**config.mk**
```make
export PLATFORM = ihp-sg13g2
export DESIGN_NAME = key_mode_sequencer_flat
export DESIGN_NICKNAME = d
export VERILOG_FILES = /design/src/rtl/key_mode_sequencer_if.sv /design/src/rtl/key_mode_sequencer.sv /design/src/flat_wrapper.sv
export SDC_FILE = /design/constraint.sdc
export NUM_CORES = 1
export LEC_CHECK = 0
export BUFFER_PORTS_ARGS = -buffer_cell sg13g2_buf_2
export CAP_MARGIN = 20
export CORE_UTILIZATION = 65
export CTS_CLUSTER_SIZE = 5
export DETAILED_ROUTE_END_ITERATION = 10
export PLACE_DENSITY_LB_ADDON = 0.1
export SYNTH_ARGS = -nofsm -noshare
export SYNTH_HDL_FRONTEND = slang
export SYNTH_HIERARCHICAL = 1
export SYNTH_SLANG_ARGS = --single-unit
```
**constraint.sdc**
```tcl
create_clock -name MAX10_CLK1_50 -period 1.6 [get_ports MAX10_CLK1_50]
set_input_delay 0.16 -clock MAX10_CLK1_50 [delete_from_list [all_inputs] [get_ports MAX10_CLK1_50]]
set_output_delay 0.16 -clock MAX10_CLK1_50 [all_outputs]
set_load 0.005 [all_outputs]
```
**src/rtl/key_mode_sequencer_if.sv**
```systemverilog
// Board-side bundle for the key/mode front end: raw active-low KEYs in,
// debounced levels, mode select and strobes out.
interface key_mode_sequencer_if;
    logic [1:0] KEY;
    logic [1:0] mode;
    logic [1:0] key_state;
    logic       step_pulse;
    logic       clear_pulse;

    modport master (output KEY, input mode, key_state, step_pulse, clear_pulse);
    modport slave  (input KEY, output mode, key_state, step_pulse, clear_pulse);
endinterface

```
**src/rtl/key_mode_sequencer.sv**
```systemverilog
// Synchronize + debounce two active-low push buttons and turn accepted KEY0
// presses into a wrapping mode count; KEY0 while KEY1 is held clears the mode.
module key_mode_sequencer_debounce #(
    parameter int DEBOUNCE_CYCLES = 1000000
) (
    input  logic clk_i,
    input  logic rst_i,
    input  logic key_n_i,
    output logic level_o
);
    localparam int CW = (DEBOUNCE_CYCLES > 1) ? $clog2(DEBOUNCE_CYCLES) : 1;
    localparam logic [CW-1:0] CNT_MAX = CW'(DEBOUNCE_CYCLES - 1);

    logic [1:0]    sync_q;
    logic [CW-1:0] cnt_q, cnt_d;
    logic          level_q, level_d;
    logic          s;

    assign s = ~sync_q[1];

    // Any return to the accepted level drops the count back to zero.
    always_comb begin
        cnt_d   = '0;
        level_d = level_q;
        if (s != level_q) begin
            if (cnt_q == CNT_MAX) level_d = s;
            else                  cnt_d   = cnt_q + 1'b1;
        end
    end

    always_ff @(posedge clk_i) begin
        if (rst_i) begin
            sync_q  <= 2'b11;
            cnt_q   <= '0;
            level_q <= 1'b0;
        end else begin
            sync_q  <= {sync_q[0], key_n_i};
            cnt_q   <= cnt_d;
            level_q <= level_d;
        end
    end

    assign level_o = level_q;
endmodule

module key_mode_sequencer #(
    parameter int DEBOUNCE_CYCLES = 1000000,
    parameter int MODE_COUNT      = 4
) (
    input  logic                 MAX10_CLK1_50,
    input  logic                 RESET,
    key_mode_sequencer_if.slave  bus
);
    localparam logic [1:0] MODE_MAX = 2'(MODE_COUNT - 1);

    logic [1:0] key_state;
    logic       prev0_q;
    logic [1:0] mode_q, mode_d;
    logic       step_q, step_d;
    logic       clear_q, clear_d;
    logic       press0;

    for (genvar i = 0; i < 2; i++) begin : g_key
        key_mode_sequencer_debounce #(.DEBOUNCE_CYCLES(DEBOUNCE_CYCLES)) u_db (
            .clk_i   (MAX10_CLK1_50),
            .rst_i   (RESET),
            .key_n_i (bus.KEY[i]),
            .level_o (key_state[i])
        );
    end

    assign press0 = key_state[0] & ~prev0_q;

    // KEY1 is sampled on the same cycle as the press edge, so a simultaneous
    // debounce of both keys resolves to a clear.
    always_comb begin
        mode_d  = mode_q;
        step_d  = 1'b0;
        clear_d = 1'b0;
        if (press0) begin
            if (key_state[1]) begin
                mode_d  = 2'd0;
                clear_d = 1'b1;
            end else begin
                mode_d  = (mode_q == MODE_MAX) ? 2'd0 : mode_q + 2'd1;
                step_d  = 1'b1;
            end
        end
    end

    always_ff @(posedge MAX10_CLK1_50) begin
        if (RESET) begin
            prev0_q <= 1'b0;
            mode_q  <= 2'd0;
            step_q  <= 1'b0;
            clear_q <= 1'b0;
        end else begin
            prev0_q <= key_state[0];
            mode_q  <= mode_d;
            step_q  <= step_d;
            clear_q <= clear_d;
        end
    end

    assign bus.mode        = mode_q;
    assign bus.key_state   = key_state;
    assign bus.step_pulse  = step_q;
    assign bus.clear_pulse = clear_q;
endmodule

```
**src/flat_wrapper.sv**
```systemverilog
// flat-port wrapper written by rule: the top's interface ports become plain ports
module key_mode_sequencer_flat 
#(
    parameter int DEBOUNCE_CYCLES = 1000000,
    parameter int MODE_COUNT      = 4
)
  (MAX10_CLK1_50, RESET, bus_KEY, bus_mode, bus_key_state, bus_step_pulse, bus_clear_pulse);
  key_mode_sequencer_if bus_i ();
  input  logic MAX10_CLK1_50;
  input  logic RESET;
  input wire logic [$bits(bus_i.KEY)-1:0] bus_KEY;
  output wire logic [$bits(bus_i.mode)-1:0] bus_mode;
  output wire logic [$bits(bus_i.key_state)-1:0] bus_key_state;
  output wire logic [$bits(bus_i.step_pulse)-1:0] bus_step_pulse;
  output wire logic [$bits(bus_i.clear_pulse)-1:0] bus_clear_pulse;
  assign bus_i.KEY = bus_KEY;
  assign bus_mode = bus_i.mode;
  assign bus_key_state = bus_i.key_state;
  assign bus_step_pulse = bus_i.step_pulse;
  assign bus_clear_pulse = bus_i.clear_pulse;
  key_mode_sequencer #(.DEBOUNCE_CYCLES(DEBOUNCE_CYCLES), .MODE_COUNT(MODE_COUNT)) u_core (.MAX10_CLK1_50(MAX10_CLK1_50), .RESET(RESET), .bus(bus_i));
endmodule
```
-- Word-level counts from Yosys, hierarchy flattened
Index checks and enable logic that the tools add are counted.
- add/sub/neg operators: 3
- equality and inequality tests: 5
- mux-type cells: 4
- bitwise logic cells: 7
- reductions and logical operators: 5
- operators by type and width (operator ; number):
    20-bit by 1-bit adder with 20-bit output, second input constant ; 2
    20-bit equality test, second input constant ; 2
    1-bit NOT ; 6
    3-bit OR reduction ; 2
    2-bit 2-to-1 mux ; 2
    2-bit AND reduction ; 2
    2-bit by 1-bit adder with 2-bit output, second input constant ; 1
    2-bit equality test, second input constant ; 1
    1-bit 2-to-1 mux ; 2
    1-bit inequality test ; 2
    2-bit OR reduction ; 1
    1-bit AND ; 1
- register bits: 51
- input bits: 4
- output and inout bits: 6
- logic and storage cells: 34

-- Longest topological paths before layout
- depth after elaboration: 4
- mapped depth: 6
- depth with buffers taken out: 4

-- By module
The synthesis kept the hierarchy.
- modules (own cells, without submodules) (module ; times used ; cells an instance ; area each (µm²) ; sequential area each (µm²)):
    key_mode_sequencer_debounce ; 2 ; 120 ; 2162.8 ; 1126.7
    key_mode_sequencer ; 1 ; 19 ; 379.2 ; 244.9

-- Least setup slack after synthesis
Ideal clock, no wire load.
- path kind: reg2reg
- from: register u_core.g_key[0].u_db.cnt_q[1]
- to: register u_core.g_key[0].u_db.cnt_q[18]
- library setup time: 0.138 ns
- arrival: 0.940 ns
- required time: 1.462 ns
- slack: 0.522 ns
- stages on the path, launching flop included: 6
- path buffers: 1
- clock period less this slack: 1.078 ns
- cell sequence: dfrbpq_1 nand4_1 or4_1 buf_4 or3_1 a221oi_1
- word-level cells in the longest chain between the ends: 2
- elaborated cells on any way between the ends: 3
- classes of those cells: add/sub: 1; eq/ne: 1; reduce/logical: 1
- RTL lines (what ; line ; text):
    start: declaration ; key_mode_sequencer.sv:15 ; logic [CW-1:0] cnt_q, cnt_d;
    start signal: assignment ; key_mode_sequencer.sv:38 ; cnt_q <= cnt_d;
    branches (longest 2 deep; another with 20-bit by 1-bit adder with 20-bit output) ; n/a ;
Several ways; the timed one is not identified.
A chain may end at the register's enable or synchronous reset.

-- Final worst setup path
- from: register u_core.g_key[0].u_db.cnt_q[0]
- to: register u_core.g_key[0].u_db.cnt_q[15]
The elaborated chain is that of the path after synthesis.

==> impl_metrics.py <==
metrics = {
    "global_routing": {
        "grt_pass1_vias": 1952,
        "antenna_found_initial": 0,
        "grt_max_degree": 9,
        "grt_overflow": 0,
        "grt_usage_pct": 6.40,
        "grt_pass1_wl_um": 10500,
    },
    "critical_path": {
        "criticalPathCategory": "reg -> reg",
        "rr_worst_depth": 5,
        "cp_max_fo": 8,
        "r2r_slack_ns": 0.29,
        "start_kind": "flip-flop",
        "required_ns": 1.69,
        "crit_arrival_ns": 1.41,
        "end_kind": "flip-flop",
        "reg2reg_to": "u_core/g_key[0].u_db/cnt_q[15]",
        "worstReg2RegStart": "u_core/g_key[0].u_db/cnt_q[0]",
    },
    "clocking": {
        "cts_setup_buffers": 0,
        "cts_resized": 0,
        "cts_hold_buf": 0,
        "h-tree-depth": 3,
        "cts_sinks": 51,
        "cts_buffers": 9,
        "cts_root_buffer": "buf_4",
        "cts_tree": "built",
        "clk_latency_ns": 0.23,
        "clk_pin_slew_worst_paths_ns": 0.05,
        "clockBufferDepth": 2,
    },
    "routing": {
        "drc": 0,
        "routed_wl_um": 6260,
        "wl_metal4_um": 28,
        "post_drt_wl_per_cell_um": 19.0,
        "wl_metal3_um": 2860,
        "wl_metal2_um": 3370,
        "num_vias": 1877,
        "drtAntennaViolNets": 0,
        "vias_per_cell": 5.69,
        "drt_pre_antenna_iters": 4,
        "drt_iter0_markers": 64,
    },
    "placement": {
        "io_buffers": 9,
        "place_inst": 316,
        "dpl.hpwl_um": 4700,
        "gp_congestion": 0.448,
    },
    "floorplan": {
        "die_width_um": 120,
        "nWellTaps": 0,
        "start_util_pct": 67.0,
        "core_area_um2": 7030,
        "dieArea_um2": 14400,
        "die_h_um": 120,
        "io_pins": 10,
        "num_rows": 22,
    },
    "timing": {
        "finalMaxSlewViolations": 0,
        "setup_violations": 0,
        "hold_viol": 0,
        "max_freq_mhz": 762,
        "finalCritPeriodShare_pct": 82.0,
        "rsz0062_at_grt": "false",
        "worst_pin_slew_ns": 0.267,
        "max_slew_margin_pct": 89.4,
        "min_period_ns": 1.31,
        "skew_ns": 0.00433,
        "fin_tns_setup_ns": 0,
        "drv_fanout": 0,
    },
    "final_layout": {
        "final_util_pct": 75.0,
        "layout-drive-gt1-share_pct": 6.67,
        "diodes": 0,
        "area_growth_pct": 12.0,
        "num-nets-final": 331,
        "n_fill_cell": 315,
        "stdcell_count": 330,
        "mostFrequentLayoutCells": "dfrbpq_1, tiehi, nor3_1, inv_1",
    },
    "hold_path": {
        "holdPathStages": 2,
        "hold_class": "in -> reg",
        "hold_end": "u_core/g_key[1].u_db/sync_q[0]",
        "min-delay-start": "bus_KEY[1]",
    },
    "power_and_ir_drop": {
        "leakage_nw": 128,
        "pwr_density_cell_nw_per_um2": 423,
        "ir_drop_v": 0.00280,
    },
    "yosys": {
        "ys_warn_count": 6,
        "synth.avg_cell_area_um2": 18.2,
        "netlist_area_um2": 4700,
        "synth_cell_type_count": 28,
        "synth_area_leaders": "dfrbpq_1, a221oi_1, xnor2_1",
        "yosys.area.top_type": "dfrbpq_1",
        "yosysSeqAreaShare_pct": 53.1,
        "synth_top_area_share_pct": 53.1,
        "syn_inst": 259,
        "synth-seq-cells": 51,
        "ys.flop_type": "dfrbpq_1",
    },
    "status": {
        "status": "finished, final reports clean",
    },
    "flow_run": {
        "drv_cap": 0,
    },
}
## worst max path at each step
stage	from	end	slack (ns)
CTS	u_core/g_key[0].u_db/cnt_q[0]	u_core/g_key[0].u_db/cnt_q[15]	0.30
detailed placement	u_core/g_key[0].u_db/cnt_q[0]	u_core/g_key[0].u_db/cnt_q[15]	0.32
finish	u_core/g_key[0].u_db/cnt_q[0]	u_core/g_key[0].u_db/cnt_q[15]	0.29
global placement	u_core/g_key[0].u_db/cnt_q[0]	u_core/g_key[0].u_db/cnt_q[15]	0.36
floorplan	u_core/g_key[0].u_db/cnt_q[1]	u_core/g_key[0].u_db/cnt_q[18]	0.52
global route	u_core/g_key[1].u_db/cnt_q[2]	u_core/g_key[1].u_db/cnt_q[7]	0.21
## metrics by stage
stage	power (mW)	instance area, um^2	hold slack, ns	setup slack, ns
6_report	2.23	5270	0.0919	0.287
5_1_grt	2.29	5270	0.0782	0.214
4_1_cts	2.24	5270	0.0826	0.305
3_5_place_dp	1.77	5110	0.265	0.320
3_3_place_gp	1.77	5110	0.253	0.361
2_1_floorplan	1.76	5050	0.213	0.522
## synth_stat cells (3+ instances only)
cell type and number:
nand2_1 8, nand2b_1 7, a221oi_1 16, nor4_1 4
nor3_1 24, or3_1 12, or2_1 10, xor2_1 10
buf_1 6, buf_2 6, nand4_1 12, nor2_1 7
tiehi 3, nand3_1 10, and3_1 6, dfrbpq_1 51
o21ai_1 15, or4_1 5, and4_1 4, inv_1 13
xnor2_1 16, and2_1 6
## per-layer routing
metal   share of wire, %  track usage (%)
Metal2                54             15.8
Metal3                46             10.4
Metal4              0.45                0
Metal5                 0                0
## power by group
| group | internal [mW] | switching (mW) |
|---|---|---|
| Combinational | 0.00716 | 0.0219 |
| Sequential | 1.71 | 0.00244 |
| Clock | 0.217 | 0.266 |
| Total | 1.94 | 0.290 |
## area by class of cell
cell class / count / area (um^2) / area share (%)
multi-input cells: 178 / 1990 / 37.7
tie cells: 51 / 370 / 7.03
flip-flops and latches: 51 / 2500 / 47.4
clock inverters: 5 / 27.2 / 0.517
clock buffers: 9 / 131 / 2.48
repair buffers: 23 / 183 / 3.48
inverters: 13 / 70.8 / 1.34
## cells by family after synthesis
family	share of synthesized area, %
simple gates	25.8
flops	53.1
compound gates	8.02
buf+inv	4.20
xor+xnor	8.02
other cells	0.463
mux	0.424
## critical path, cell delays in order, from the launching register on
cell and delay (ns):
dfrbpq_1 0.24, nand4_1 0.19, or4_1 0.35, buf_1 0.14, or3_1 0.14, a221oi_1 0.13
## state kept, by name (all words and copies together), names as in the netlist
signal and flops:
u_core/bus.clear_pulse 1, u_core/bus.mode 2, u_core/bus.step_pulse 1, u_core/g_key.u_db/cnt_q 40, u_core/g_key.u_db/level_o 2, u_core/g_key.u_db/sync_q 4, u_core/prev0_q 1
Power figures use the tool's default switching activity.
